--- config.mk ---
export PLATFORM = asap7
export DESIGN_NAME = icache_direct
export DESIGN_NICKNAME = d
export VERILOG_FILES = /design/src/rtl/icache_direct.sv
export SDC_FILE = /design/constraint.sdc
export NUM_CORES = 1
export LEC_CHECK = 0
export BUFFER_PORTS_ARGS = -buffer_cell BUFx2_ASAP7_75t_R
export CAP_MARGIN = 20
export CORE_UTILIZATION = 40
export CORNER = BC
export DETAILED_ROUTE_END_ITERATION = 8
export PLACE_DENSITY = 0.67
export SYNTH_ARGS = -nofsm -noshare
export SYNTH_HDL_FRONTEND = slang
export SYNTH_SLANG_ARGS = --single-unit
--- constraint.sdc ---
# times in ps, capacitances in fF
create_clock -name CLK -period 540 [get_ports CLK]
set_clock_uncertainty 15 [all_clocks]
set_input_delay 108 -clock CLK [delete_from_list [all_inputs] [get_ports CLK]]
set_output_delay 108 -clock CLK [all_outputs]
set_load 10 [all_outputs]
--- src/rtl/icache_direct.sv ---
// Direct-mapped, one-word-per-block instruction cache sitting between the
// datapath fetch port and the memory controller instruction port. A hit is
// answered in the same cycle. A miss runs a single-word fill from memory.
// Also provides flush and hit/miss performance counters.
module icache_direct #(
   parameter int NSETS = 16,
   parameter int CNT_W = 32
) (
   input  logic             CLK,
   input  logic             nRST,
   input  logic             imemREN,
   input  logic [31:0]      imemaddr,
   output logic             ihit,
   output logic [31:0]      imemload,
   output logic             iREN,
   output logic [31:0]      iaddr,
   input  logic             iwait,
   input  logic [31:0]      iload,
   input  logic             flush,
   output logic [CNT_W-1:0] hit_count,
   output logic [CNT_W-1:0] miss_count
);

   localparam int IDX_W = $clog2(NSETS);
   localparam int TAG_W = 30 - IDX_W;

   typedef enum logic {IDLE = 1'b0, FILL = 1'b1} state_t;

   state_t             state_q, state_d;
   logic [NSETS-1:0]   valid_q;
   logic [TAG_W-1:0]   tag_q  [NSETS];
   logic [31:0]        data_q [NSETS];
   logic [29:0]        miss_word_q;
   logic               flush_pend_q;
   logic [CNT_W-1:0]   hit_count_q;
   logic [CNT_W-1:0]   miss_count_q;

   logic [IDX_W-1:0]   req_idx;
   logic [TAG_W-1:0]   req_tag;
   logic [IDX_W-1:0]   fill_idx;
   logic [TAG_W-1:0]   fill_tag;
   logic               lookup_hit;
   logic               start_miss;
   logic               fill_done;
   logic               unused_addr_lsb;

   // Byte offset bits never select anything: fetches are whole words.
   assign unused_addr_lsb = ^imemaddr[1:0];

   assign req_idx    = imemaddr[IDX_W+1:2];
   assign req_tag    = imemaddr[31:IDX_W+2];
   assign fill_idx   = miss_word_q[IDX_W-1:0];
   assign fill_tag   = miss_word_q[29:IDX_W];
   assign lookup_hit = imemREN & valid_q[req_idx] & (tag_q[req_idx] == req_tag);

   assign hit_count  = hit_count_q;
   assign miss_count = miss_count_q;

   // State register; reset abandons any in-flight fill.
   always_ff @(posedge CLK) begin
      if (nRST) state_q <= IDLE;
      else      state_q <= state_d;
   end

   // Next-state: a miss starts a fill, a fill ends when memory stops waiting.
   always_comb begin
      state_d = state_q;
      case (state_q)
         IDLE: if (start_miss) state_d = FILL;
         FILL: if (!iwait)     state_d = IDLE;
         default:              state_d = IDLE;
      endcase
   end

   // Outputs and per-cycle events. A flush cycle in IDLE neither hits nor
   // starts a miss; the request is looked up again once the flush is done.
   always_comb begin
      ihit       = 1'b0;
      imemload   = 32'h0;
      iREN       = 1'b0;
      iaddr      = 32'h0;
      start_miss = 1'b0;
      fill_done  = 1'b0;
      case (state_q)
         IDLE: begin
            ihit       = lookup_hit & ~flush;
            imemload   = (lookup_hit & ~flush) ? data_q[req_idx] : 32'h0;
            start_miss = imemREN & ~lookup_hit & ~flush;
         end
         FILL: begin
            iREN      = 1'b1;
            iaddr     = {miss_word_q, 2'b00};
            fill_done = ~iwait;
         end
         default: ;
      endcase
   end

   // Miss address capture; held for the whole fill so iaddr stays stable.
   always_ff @(posedge CLK) begin
      if (start_miss) miss_word_q <= imemaddr[31:2];
   end

   // Line storage; a fill overwrites the frame unconditionally.
   always_ff @(posedge CLK) begin
      if (fill_done) begin
         data_q[fill_idx] <= iload;
         tag_q[fill_idx]  <= fill_tag;
      end
   end

   // Remember a flush that arrives mid-fill so the fill result is discarded.
   always_ff @(posedge CLK) begin
      if (nRST)                             flush_pend_q <= 1'b0;
      else if (state_q != FILL || fill_done) flush_pend_q <= 1'b0;
      else if (flush)                        flush_pend_q <= 1'b1;
   end

   // Valid bits: flush (now or pending at fill end) clears all, else a fill sets one.
   always_ff @(posedge CLK) begin
      if (nRST)                                 valid_q <= '0;
      else if (flush | (fill_done & flush_pend_q)) valid_q <= '0;
      else if (fill_done)                       valid_q[fill_idx] <= 1'b1;
   end

   // Performance counters, wrapping naturally at 2^CNT_W.
   always_ff @(posedge CLK) begin
      if (nRST) begin
         hit_count_q  <= '0;
         miss_count_q <= '0;
      end else begin
         hit_count_q  <= hit_count_q  + CNT_W'(ihit);
         miss_count_q <= miss_count_q + CNT_W'(start_miss);
      end
   end

endmodule

* After elaboration in Yosys (flattened, before gate mapping)
Memory sizes are Yosys's and may differ from the RTL's.
Cells that the tools add are included.
Widths: inputs -> output; s select.
** Operators by class
- $add $sub $neg :: 2
- $lt $le $gt $ge :: 3
- Eq/ne operators :: 1
- Multiplexer cells :: 16
- Bitwise operators :: 12
- Reduce and logical (&&, ||, !) cells :: 4
** Operators with widths (number)
- $mux 32 :: 3
- $add 32x1->32 :: 2
- $eq 26x26->1 :: 1
- $or 16x16->16 :: 1
- $lt 4x5->1 const B :: 2
- $mux 1 :: 10
- $and 1x1->1 :: 6
- $bmux 1 s4 :: 1
- $demux 1 s4 :: 1
- $ge 4x1->1 const B :: 1
- $not 1->1 :: 4
- $reduce_or 2->1 :: 2
- $pmux 1 s2 :: 1
- $logic_and 1x1->1 :: 1
- $logic_or 1x1->1 :: 1
- $or 1x1->1 :: 1
** Storage, ports and cells
- Flip-flop bits (word level) :: 112
- Memory bits (writable) :: 928
- Input port bits :: 69
- Output and inout port bits :: 130
- Logic and storage cells :: 46
- Memories kept :: 2
** Memory list
- data_q :: depth 16, width 32, read ports 1, clocked after memory_dff 0, write ports 1, RTL line 32 : logic [31:0] data_q [NSETS];
- tag_q :: depth 16, width 26, read ports 1, clocked after memory_dff 0, write ports 1, RTL line 31 : logic [TAG_W-1:0] tag_q [NSETS];

* Longest topological paths before layout
Gate-level depths: netlist of run 1.
- Depth in word-level cells :: 10
- Mapped depth :: 16

* Worst setup path before layout of run 1
OpenSTA, ideal clock, no wires.
- Kind :: input to output
- Start point :: input port imemaddr[2]
- End point :: output port imemload[22]
- Arrival :: 435.1 ps
- Setup slack :: -18.1 ps
- Stages :: 15
- Buffers on the path :: 6
- Cells stage by stage :: BUFx6f -> BUFx6f -> BUFx3 -> NAND2x1 -> OA211x2 -> OA33x2 -> AO33x2 -> AOI211x1 -> AND5x1 -> AND4x1 -> AND4x1 -> BUFx3 -> BUFx4f -> BUFx2 -> OA21x2
** Between the ends
- Longest elaborated chain between the ends :: 7
- Elaborated cells on any way between the ends :: 10
- Classes of those cells :: eq/ne (1); mux (4); bitwise (3); memory (2)
** RTL lines
- from (decl) :: RTL line 12 : input logic [31:0] imemaddr,
- parallel branches: the longest is 5 deep, another holds $mem_v2 16x26
- $mux 32 * :: RTL line 87 : imemload = (lookup_hit & ~flush) ? data_q[req_idx] : 32'h0;
- $mux 32 * :: RTL line 84 : case (state_q)
- to (decl) :: RTL line 14 : output logic [31:0] imemload,
Mark *: on every way between the ends. The select of a mux whose other input is x is not followed.

* Final worst setup path of run 1
- Start point :: input port imemaddr[2]
- End point :: output port imemload[26]
Same word-level chain as after synthesis.

==> key figures, run 1 <==
Synthesis
  • Synthesized area: 727 sq um
  • Most used flip-flop cell after synthesis: DFFHQNx1
  • Top cells by area, synth: DFFHQNx1, AO21x1, AND3x1, NAND2x1, OA211x2
  • Asr flop ratio synth: 0%
  • #FFs+latches synth: 1040
  • Register area share after synthesis: 41.7%
  • Yosys top cell by area: DFFHQNx1
  • Yosys Warn Count: 1
  • Distinct cells, synth: 40
  • Post-Syn Instances: 5805
  • Yosys top cell area share: 41.7%
  • Mean Syn Cell Area: 0.125 sq um

Pwr
  • VDD IR-drop max: 0.00533 V
  • P_int: 6.53 mW
  • Total power: 8.92 mW
  • Sw Pwr: 2.39 mW
  • Combinational share of power: 19.9%
  • Share of total power in the clock network: 29.7%
  • Sequential Power Share: 50.3%
  • PwrDens: 11500 nW/um^2
  • Total leakage power: 517 nW
  • Net Sw Frac: 26.8%

Final layout
  • Finished layout cell area: 773 sq um
  • Area Overhead vs Synth: 6.20%
  • Layout Nets: 5800
  • Share of cells above drive strength 1: 23.5%
  • # fillers: 8459
  • Diode count: 0

STA
  • Final setup violating endpoints: 33
  • Pins Over Slew Limit: 0
  • Worst Max-Slew Pin Slew: 312 ps
  • Final Cycle Share: 106%
  • Minimum clock period: 570 ps
  • RSZ-0062 raised after global routing: yes
  • Slew headroom: 2.57%
  • Fin worst setup slack: -30.5 ps
  • Maximum operating frequency: 1750 MHz
  • Final-report hold violation count: 0

Run status
  • Status: finished, violations left
  • Failing checks: setup timing

Critical path
  • CP startpoint kind: input pin
  • Crit Path Class: input pin to output port
  • Capturing point of the worst reg2reg path: hit_count[12]$_SDFF_PP0_
  • Critical Path RT: 417 ps
  • Worst r2r src: tag_q[7][17]$_DFFE_PP_
  • CP arrival: 447 ps
  • CP endpoint: imemload[26]
  • Worst Path Max Fanout: 9
  • Crit. End Element: output port
  • R2R Setup Slk: 114 ps
  • Setup crit start: imemaddr[2]
  • R2R depth: 16

Die
  • Core Footprint: 1810 sq um
  • Chip Height: 44.6 microns
  • Io pins: 199
  • Die area: 1990 sq um
  • # rows: 157
  • DIE WIDTH: 44.6 microns
  • Starting density of the core: 40.3%

Detailed routing
  • 1st-iter DRT viols: 1365
  • Antenna-violating nets left: 0
  • TritonRoute pass-1 iters: 5
  • WL per Instance: 2.98 microns
  • M3 wire length: 8.93 mm
  • WL M2: 7.16 mm
  • Routed wire length: 18.4 mm
  • Via count: 52341
  • DR WL M4: 1.90 mm
  • Vias per cell: 8.49
  • DR DRC count: 0

Worst hold path
  • Hold crit path type: flop to flop

Flow run
  • Max-Cap Viols: 0

Clocking
  • Clock Latency Late Sink: 82 ps
  • Post-CTS Hold Fix Bufs: 0
  • Htree depth: 2
  • CTS clk-pin slew, worst paths: 14 ps
  • Clk sinks: 1040
  • TritonCTS Buffers: 53
  • Bufs on Longest Clock Path: 3
  • CTS root buf: BUFx16f
  • Clock tree from TritonCTS: built

GRT
  • First-pass GRT wire length: 26.7 mm
  • Largest net degree at the start of global routing: 126
  • Vias in the first global route: 45120
  • GRT Total Usage: 10.6%
  • Total grt overflow: 0

Placed design
  • DP Area: 735 sq um
  • DP HPWL: 11.2 mm
  • Port bufs: 194
  • RD Place Congestion: 0.576
[synthesized netlist by cell type, types with 21 or more instances]
master,count
BUFx2,527
AOI21x1,379
AND3x1,571
OA21x2,145
AND2x2,176
NAND2x1,527
OR4x1,29
AND4x1,21
OR2x2,27
INVx1,469
DFFHQNx1,1040
OA211x2,384
NOR2x1,400
AO33x2,27
OAI21x1,34
OR3x1,161
AO22x1,23
AO21x1,737
[sequential cells by signal, indices dropped and copies added (netlist names)]
register and count:
miss_count 32, miss_word_q 30, tag_q 416, data_q 512, valid_q 16, hit_count 32
state_q 1, flush_pend_q 1
[power by group through the flow]
stage	clock network (mW)	logic [mW]	registers [mW]
5_1_grt	2.74	1.85	4.52
3_3_place_gp	0	1.73	4.59
3_5_place_dp	0	1.75	4.59
4_1_cts	2.66	1.77	4.49
6_report	2.65	1.78	4.49
2_1_floorplan	0	1.64	4.48
[placed cells by master (no fill, tap or decap), types with 6 or more instances in the layout]
cell and instances:
DFFHQNx1 1040, AO21x1 737, AND3x1 567, NAND2x1 519
INVx1 465, NOR2x1 397, OA211x2 384, AOI21x1 379
AND2x2 174, BUFx2 165, OR3x1 159, BUFx3 159
OA21x2 145, BUFx6f 88, BUFx24 53, OAI21x1 34
OR4x1 29, OR2x2 27, AO33x2 27, AO22x1 23
AND4x1 21, OA33x2 19, XNOR2x2 16, BUFx12f 14
OR5x1 12, BUFx4f 11, NAND2x2 10, BUFx12 10
INVx3 9, AOI211x1 8, AND5x1 8, NOR3x1 6
[layer usage]
metal / vias up / GRT usage (%)
M7: - / 0
M6: 0 / 0
M5: 2 / 1.55
M4: 239 / 2.11
M3: 3167 / 22.0
M2: 29405 / 25.8
M1: 19528 / -
[stage by stage]
stage	std cells	worst slack, ps	TNS (ps)	hold WS, ps	utilization, %
4_1_cts	6163	-14.2	-380	14.2	42.7
2_1_floorplan	5806	-2.78	-56.1	19.3	-
3_5_place_dp	6048	-29.7	-836	20.5	40.7
3_3_place_gp	6048	-29.3	-810	20.1	40.7
5_1_grt	6166	-28.2	-805	21.7	42.8
6_report	6166	-30.5	-854	20.7	42.8
[timing repair]
action / CTS / global route
setup buffers: 14 / 2
cloned: 4 / 1
endpoints found under the hold margin: 0 / 0
resized for setup: 123 / 11
endpoints found under the setup margin: 33 / 33
pin swaps: 17 / 15
[worst max-delay path: stages]
cell and delay [ps]:
BUFx12f 11, BUFx12f 19, BUFx12f 14, NAND2x1 6, OA211x2 25, OA33x2 32, AO33x2 30, AOI211x1 14
AND5x1 30, AND4x1 24, AND4x1 24, BUFx6f 15, BUFx12f 21, OA21x2 20, BUFx6f 17
[logic make-up (layout without fill, tap and decap cells)]
family                    after synthesis  in the layout  synth area share (%)
buffers and inverters                1027            994                  8.55
AOI/OAI and AO/OA                    1772           1772                  25.6
and+or+nand+nor                      1946           1946                  23.7
xor gates and xnor gates               19             19                 0.419
other                                   1              2               0.00601
DFF                                  1040           1040                  41.7
[worst min-delay path by stage]
stage	slack (ps)	cells after the start	endpoint	start
after global placement	20	1	tag_q[13][4]$_DFFE_PP_	tag_q[13][4]$_DFFE_PP_
final	21	1	tag_q[7][13]$_DFFE_PP_	tag_q[7][13]$_DFFE_PP_
after global routing	22	1	tag_q[3][8]$_DFFE_PP_	tag_q[3][8]$_DFFE_PP_
after floorplan	19	1	tag_q[13][4]$_DFFE_PP_	tag_q[13][4]$_DFFE_PP_
after CTS	14	2	miss_word_q[21]$_DFFE_PP_	imemaddr[23]
after detailed placement	21	1	tag_q[6][14]$_DFFE_PP_	tag_q[6][14]$_DFFE_PP_
[cell type report]
| cell class | instances | area [sq um] | share of cell area [%] |
|---|---|---|---|
| timing repair buffer | 427 | 43.6 | 5.64 |
| tie | 2 | 0.0875 | 0.0113 |
| clock inverter | 16 | 2.71 | 0.351 |
| clock buffer | 81 | 27.7 | 3.58 |
| multi-input combinational | 3737 | 363 | 47.0 |
| sequential | 1040 | 303 | 39.3 |
| tap | 393 | 11.5 | 1.48 |
| inverter | 470 | 20.7 | 2.68 |
No activity file was read; power rests on OpenSTA's default activity.
==> run 2: changes to the inputs <==
--- a/constraint.sdc
+++ b/constraint.sdc
@@ -5,2 +5,2 @@
 set_output_delay 108 -clock CLK [all_outputs]
-set_load 10 [all_outputs]
+set_load 2 [all_outputs]
==> run 2 against run 1 <==
  * The flow finishes with violations (slew limit, setup timing)
  * Maximum frequency is 0.10% higher
  * Sequential cell count stayed put
  * Routed wire length is 0.66% higher
  * Die area stayed put
  * Worst hold slack hardly changed
  * Count of clock-buffer cells in the layout is 2 higher
  * Cell count is 0.19% higher
  * Non-clock buffer count is 13 higher
  * Core utilization is 0.13 points lower
  * Sequential share of layout area is 0.12 points higher
  * Via count is 0.73% lower
==> key figures, run 2 (synthesis gave the netlist of run 1 again) <==
Final layout
  • # fillers: 8439 (was 8459)
  • Layout Nets: 5812 (was 5800)
  • Largest Register: data_q (unchanged)
  • Area Overhead vs Synth: 5.88% (was 6.20%)
  • Utilization after layout: 42.6% (was 42.8%)
  • Diode count: 0 (unchanged)
  • Most frequent cells in the layout: DFFHQNx1, AO21x1, AND3x1 (unchanged)
  • Max reg flops: 512 (unchanged)
  • Largest registers: data_q (512), tag_q (416) (unchanged)
  • Share of cells above drive strength 1: 23.7% (was 23.5%)
  • Layout Cells excl Fill: 6178 (was 6166)
  • Commonest non-fill, non-tap cell in the layout: DFFHQNx1 (unchanged)
  • Register area: 303 sq um (unchanged)
  • Multi-input gate area: 363 sq um (about the same)

Detailed routing
  • 1st-iter DRT viols: 1384 (was 1365)
  • DR WL M4: 1.86 mm (was 1.90 mm)
  • WL M2: 6.97 mm (was 7.16 mm)
  • M3 wire length: 9.24 mm (was 8.93 mm)
  • WL per Instance: 2.99 microns (was 2.98 microns)
  • Vias per cell: 8.41 (was 8.49)
  • DR DRC count: 0 (unchanged)
  • Antenna-violating nets left: 0 (unchanged)
  • TritonRoute pass-1 iters: 4 (was 5)
  • Via count: 51958 (was 52341)
  • Routed wire length: 18.5 mm (was 18.4 mm)

GRT
  • GRT Total Usage: 10.7% (was 10.6%)
  • Vias in the first global route: 45453 (was 45120)
  • First-pass GRT wire length: 27.0 mm (was 26.7 mm)
  • Largest net degree at the start of global routing: 130 (was 126)
  • Total grt overflow: 0 (unchanged)

STA
  • RSZ-0062 raised after global routing: yes (unchanged)
  • Final setup violating endpoints: 30 (was 33)
  • Slew headroom: -1.41% (was 2.57%)
  • Setup TNS: -420 ps (was -854 ps)
  • Final-report hold violation count: 0 (unchanged)
  • Minimum clock period: 570 ps (about the same)
  • Fin worst setup slack: -29.9 ps (was -30.5 ps)
  • Worst Max-Slew Pin Slew: 325 ps (was 312 ps)
  • Maximum operating frequency: 1750 MHz (about the same)
  • Pins Over Slew Limit: 36 (was 0)
  • Final Cycle Share: 106% (about the same)

Critical path
  • CP startpoint kind: input pin (unchanged)
  • Buf/Inv on CP: 4 (was 6)
  • Worst r2r src: tag_q[11][17]$_DFFE_PP_ (was tag_q[7][17]$_DFFE_PP_)
  • Setup crit start: imemaddr[4] (was imemaddr[2])
  • R2R depth: 16 (unchanged)
  • Worst Path Max Fanout: 112 (was 9)
  • Worst path depth: 8 (was 15)
  • Cell Chain, Critical Path: BUFx6f > BUFx4f > BUFx12f > OA211x2 > OR3x1 > OA211x2 > OA21x2 > BUFx2 (was BUFx12f > BUFx12f > BUFx12f > NAND2x1 > OA211x2 > OA33x2 > AO33x2 > AOI211x1 > AND5x1 > AND4x1 > AND4x1 > BUFx6f > BUFx12f > OA21x2 > BUFx6f)
  • CP arrival: 447 ps (about the same)
  • CP max-delay cell: OA211x2 (was OA33x2)
  • Most frequent CP cell: OA211x2 (was BUFx12f)
  • Crit Path Class: input pin to output port (unchanged)
  • Crit-path leading delay family: compound AO/OA/AOI/OAI gates (unchanged)
  • Max stage delay on crit path: 90 ps (was 32 ps)
  • Critical Path RT: 417 ps (about the same)
  • Crit. End Element: output port (unchanged)

Pwr
  • PwrDens: 11400 nW/um^2 (was 11500 nW/um^2)
  • VDD IR-drop max: 0.00507 V (was 0.00533 V)
  • Total leakage power: 514 nW (was 517 nW)

Worst hold path
  • Hold crit path type: flop to flop (unchanged)
  • Min-Delay Path Depth: 1 (unchanged)
  • Hold Startpoint: tag_q[3][10]$_DFFE_PP_ (was tag_q[7][13]$_DFFE_PP_)

Die
  • Io pins: 199 (unchanged)
  • # rows: 157 (unchanged)
  • Chip Height: 44.6 microns (unchanged)
  • DIE WIDTH: 44.6 microns (unchanged)
  • Core Footprint: 1810 sq um (unchanged)
  • Die area: 1990 sq um (unchanged)
  • Starting density of the core: 40.3% (unchanged)

Clocking
  • Htree depth: 2 (unchanged)
  • Clock tree from TritonCTS: built (unchanged)
  • Bufs on Longest Clock Path: 3 (unchanged)
  • Post-CTS Hold Fix Bufs: 0 (unchanged)
  • TritonCTS Buffers: 52 (was 53)
  • CTS root buf: BUFx16f (unchanged)
  • Clk sinks: 1040 (unchanged)
  • Clock Latency Late Sink: 78 ps (was 82 ps)
  • CTS clk-pin slew, worst paths: 15 ps (was 14 ps)

Flow run
  • Max-Cap Viols: 0 (unchanged)

Placed design
  • Placed cell count: 6062 (was 6048)
  • RD Place Congestion: 0.590 (was 0.576)
  • Port bufs: 194 (unchanged)
  • DP HPWL: 11.3 mm (was 11.2 mm)

Run status
  • Status: finished, violations left (unchanged)
  • Failing checks: slew limit, setup timing (was setup timing)
-- run 2: changes by cell type in the layout (fill, tap and decap cells not counted), moves of 2 or more --
cell | before | now
BUFx12f | 14 | 17
BUFx2 | 165 | 193
INVx5 | 2 | 5
INVx3 | 9 | 6
BUFx24 | 53 | 50
BUFx4f | 11 | 22
BUFx3 | 159 | 172
INVx6 | 2 | 0
BUFx6f | 88 | 54
-- run 2: area by class of cell --
type	count	area share [%]
tie	2	0.0114
timing repair buffer	440	5.58
inverter	470	2.69
sequential	1040	39.4
multi-input combinational	3737	47.2
clock inverter	13	0.235
tap	393	1.49
clock buffer	83	3.47
-- run 2: where the power goes --
part,internal [mW],switching [mW],total [mW]
registers,4.00,0.493,4.49
logic,0.983,0.788,1.77
clock network,1.48,1.07,2.55
total,6.46,2.35,8.81
-- run 2: metal layers --
layer  vias to the layer above  share of wire (%)  track usage (%)
M1                       19552                  -                -
M2                       29110                 38             25.4
M3                        3025                 50             22.8
M4                         271                 10             2.06
M5                           0                2.3             1.69
M6                           0                  0                0
M7                           -                  0                0
-- run 2: timing repair --
| item | CTS | global route |
|---|---|---|
| resized for setup | 59 | 8 |
| cloned | 11 | 0 |
| setup endpoints to repair | 31 | 33 |
| pin swaps | 12 | 4 |
| setup buffers | 4 | 5 |
-- run 2: stage by stage --
step           power (mW)  instance area [sq um]  worst slack [ps]  hold WS [ps]
4_1_cts              8.81                    769             -6.63          16.4
2_1_floorplan        6.11                    728              7.48          19.3
5_1_grt              9.00                    770             -20.5          21.8
6_report             8.81                    770             -29.9          20.7
3_5_place_dp         6.33                    737             -18.5          20.7
3_3_place_gp         6.31                    737             -18.2          20.1
-- run 2: final timing paths --
kind / end / slack, ps
hold / removal: tag_q[3][10]$_DFFE_PP_ / 21
setup / recovery: imemload[10] / -30
hold reg to reg: tag_q[3][10]$_DFFE_PP_ / 21
setup reg to reg: hit_count[12]$_SDFF_PP0_ / 114
==> run 3: changes to the inputs <==
CELL_PAD_IN_SITES_DETAIL_PLACEMENT = 1   (was unset)
CELL_PAD_IN_SITES_GLOBAL_PLACEMENT = 1   (was unset)
PLACE_DENSITY = 0.78   (was 0.67)
==> run 3 against run 2 <==
  * The flow finishes with violations (setup timing)
  * Non-clock buffer count fell by 25
  * Sequential power barely moved
  * Routed wire length rose by 4.3%
  * Core utilization barely moved
  * Die area did not move
  * Total power rose by 2.0%
  * Worst setup slack improved by 16 ps
  * Combinational power barely moved
  * Clock power rose by 7%
  * Count of clock-buffer cells in the layout rose by 6
  * Register-to-register slack improved by 17 ps
  * Critical path depth rose by 6
  * Critical path type unchanged
  * Largest power group unchanged
==> key figures, run 3 (synthesis gave the netlist of run 1 again) <==
Run status
  • Status: finished, violations left (unchanged)
  • Failing checks: setup timing (was slew limit, setup timing)

Clocking
  • TritonCTS Buffers: 54 (was 52)
  • Clk sinks: 1040 (unchanged)
  • CTS clk-pin slew, worst paths: 13 ps (was 15 ps)
  • Bufs on Longest Clock Path: 3 (unchanged)
  • CTS root buf: BUFx16f (unchanged)
  • Htree depth: 2 (unchanged)
  • Post-CTS Hold Fix Bufs: 0 (unchanged)
  • Clock tree from TritonCTS: built (unchanged)
  • Clock Latency Late Sink: 79 ps (was 78 ps)

Critical path
  • Crit Path Class: input pin to output port (unchanged)
  • Crit. End Element: output port (unchanged)
  • Critical Path RT: 417 ps (about the same)
  • Worst Path Max Fanout: 20 (was 112)
  • CP arrival: 431 ps (was 447 ps)
  • R2R Setup Slk: 131 ps (was 114 ps)
  • CP startpoint kind: input pin (unchanged)
  • Capturing point of the worst reg2reg path: hit_count[12]$_SDFF_PP0_ (unchanged)
  • R2R depth: 15 (was 16)
  • Worst r2r src: tag_q[3][17]$_DFFE_PP_ (was tag_q[11][17]$_DFFE_PP_)

Die
  • Io pins: 199 (unchanged)
  • Chip Height: 44.6 microns (unchanged)
  • Starting density of the core: 40.3% (unchanged)
  • # rows: 157 (unchanged)
  • Core Footprint: 1810 sq um (unchanged)
  • Die area: 1990 sq um (unchanged)
  • DIE WIDTH: 44.6 microns (unchanged)

GRT
  • Total grt overflow: 0 (unchanged)
  • GRT Total Usage: 11.2% (was 10.7%)
  • First-pass GRT wire length: 28.2 mm (was 27.0 mm)
  • Vias in the first global route: 48327 (was 45453)
  • Largest net degree at the start of global routing: 126 (was 130)

Placed design
  • Setup WS pre-CTS: -13.1 ps (was -18.5 ps)
  • DP HPWL: 11.9 mm (was 11.3 mm)
  • DP Area: 735 sq um (was 737 sq um)
  • Port bufs: 194 (unchanged)
  • RD Place Congestion: 0.569 (was 0.590)

Final layout
  • Finished layout cell area: 770 sq um (about the same)
  • Area Overhead vs Synth: 5.87% (was 5.88%)
  • Max reg flops: 512 (unchanged)
  • # fillers: 10814 (was 8439)
  • Share of cells above drive strength 1: 23.4% (was 23.7%)
  • Diode count: 0 (unchanged)
  • Most frequent cells in the layout: DFFHQNx1, AO21x1, AND3x1 (unchanged)
  • Commonest non-fill, non-tap cell in the layout: DFFHQNx1 (unchanged)
  • Layout Nets: 5789 (was 5812)
  • Largest registers: data_q (512), tag_q (416) (unchanged)
  • Largest Register: data_q (unchanged)

STA
  • Fin worst setup slack: -13.6 ps (was -29.9 ps)
  • Final Cycle Share: 103% (was 106%)
  • Final-report hold violation count: 0 (unchanged)
  • Worst Max-Slew Pin Slew: 315 ps (was 325 ps)
  • Setup TNS: -301 ps (was -420 ps)
  • Final setup violating endpoints: 32 (was 30)
  • Hold_ws: 20.9 ps (was 20.7 ps)
  • Maximum operating frequency: 1810 MHz (was 1750 MHz)
  • Pins Over Slew Limit: 0 (was 36)
  • Slew headroom: 1.68% (was -1.41%)
  • RSZ-0062 raised after global routing: yes (unchanged)
  • Minimum clock period: 554 ps (was 570 ps)

Worst hold path
  • Hold endpoint: tag_q[9][0]$_DFFE_PP_ (was tag_q[3][10]$_DFFE_PP_)
  • Min-Delay Path Depth: 1 (unchanged)
  • Hold crit path type: flop to flop (unchanged)
  • Hold Startpoint: tag_q[9][0]$_DFFE_PP_ (was tag_q[3][10]$_DFFE_PP_)

Detailed routing
  • WL per Instance: 3.13 microns (was 2.99 microns)
  • Vias per cell: 8.59 (was 8.41)
  • Routed wire length: 19.3 mm (was 18.5 mm)
  • DR DRC count: 0 (unchanged)
  • Antenna-violating nets left: 0 (unchanged)
  • TritonRoute pass-1 iters: 4 (unchanged)
  • Via count: 52900 (was 51958)
  • 1st-iter DRT viols: 1189 (was 1384)

Pwr
  • PwrDens: 11700 nW/um^2 (was 11400 nW/um^2)
  • Total power: 8.99 mW (was 8.81 mW)
  • Total leakage power: 514 nW (about the same)
  • VDD IR-drop max: 0.00474 V (was 0.00507 V)

Flow run
  • Max-Cap Viols: 0 (unchanged)
==> run 3: cell types whose count changed in the layout (fill, tap and decap cells not counted), moves of 2 or more <==
cell	change
INVx5	-5
AND2x4	+4
NAND2x1	-3
CKINVDCx5p33	+2
AND2x2	-4
BUFx12	+5
BUFx12f	-5
NAND2x2	+3
INVx6	+3
BUFx4f	-6
BUFx24	+4
BUFx3	-19
==> run 3: power breakdown <==
group	leakage, nW	switching [mW]	total, mW	internal (mW)
logic	331	0.795	1.77	0.976
clock network	30.9	1.08	2.72	1.64
registers	152	0.497	4.49	4.00
total	514	2.37	8.99	6.61
==> run 3: layout make-up <==
class                           instances  area, sq um  share of cell area, %
Tie cell                                2       0.0875                 0.0114
Inverter                              470         20.9                   2.71
Timing Repair Buffer                  415         39.7                   5.16
Tap cell                              393         11.5                   1.49
Clock inverter                         10         1.43                  0.186
Clock buffer                           89         29.6                   3.85
Sequential cell                      1040          303                   39.4
Multi-Input combinational cell       3737          364                   47.2
==> run 3: metal layers <==
metal / track usage [%] / part of all wire, % / wire, microns / up-vias
M1: - / - / - / 19507
M2: 26.7 / 39 / 7460 / 30243
M3: 23.8 / 50 / 9590 / 2897
M4: 1.90 / 9.4 / 1820 / 249
M5: 1.64 / 2.1 / 404 / 4
M6: 0 / 0.057 / 11 / 0
M7: 0 / 0 / 0 / -
==> run 3: worst max path at each step <==
stage | start | endpoint
detailed placement | imemaddr[2] | imemload[7]
global route | imemaddr[2] | imemload[3]
global placement | imemaddr[2] | imemload[7]
finish | imemaddr[4] | imemload[29]
floorplan | imemaddr[2] | imemload[22]
CTS | imemaddr[2] | imemload[3]
==> run 3: through the flow <==
stage               utilization, %  instances
finish                        42.6       6156
global route                  42.6       6156
CTS                           42.6       6156
detailed placement            40.7       6044
global placement              40.7       6044
floorplan                        -       5806
==> run 3: worst max-delay path, cell delays in order <==
cell     delay, ps
BUFx6f          12
BUFx3           24
BUFx6f          24
OA211x2         31
OR3x1           21
AND3x1          15
OR3x1           30
NAND2x1         11
AND5x1          31
AND4x1          25
BUFx6f          15
BUFx6f          19
OA21x2          20
BUFx2           15
==> run 3: repair_timing <==
| item | CTS | global route |
|---|---|---|
| gates resized for setup | 44 | 9 |
| pin swaps | 3 | 1 |
| cloned | 5 | 0 |
| setup buffers | 8 | 0 |
| endpoints found under the setup margin | 32 | 32 |
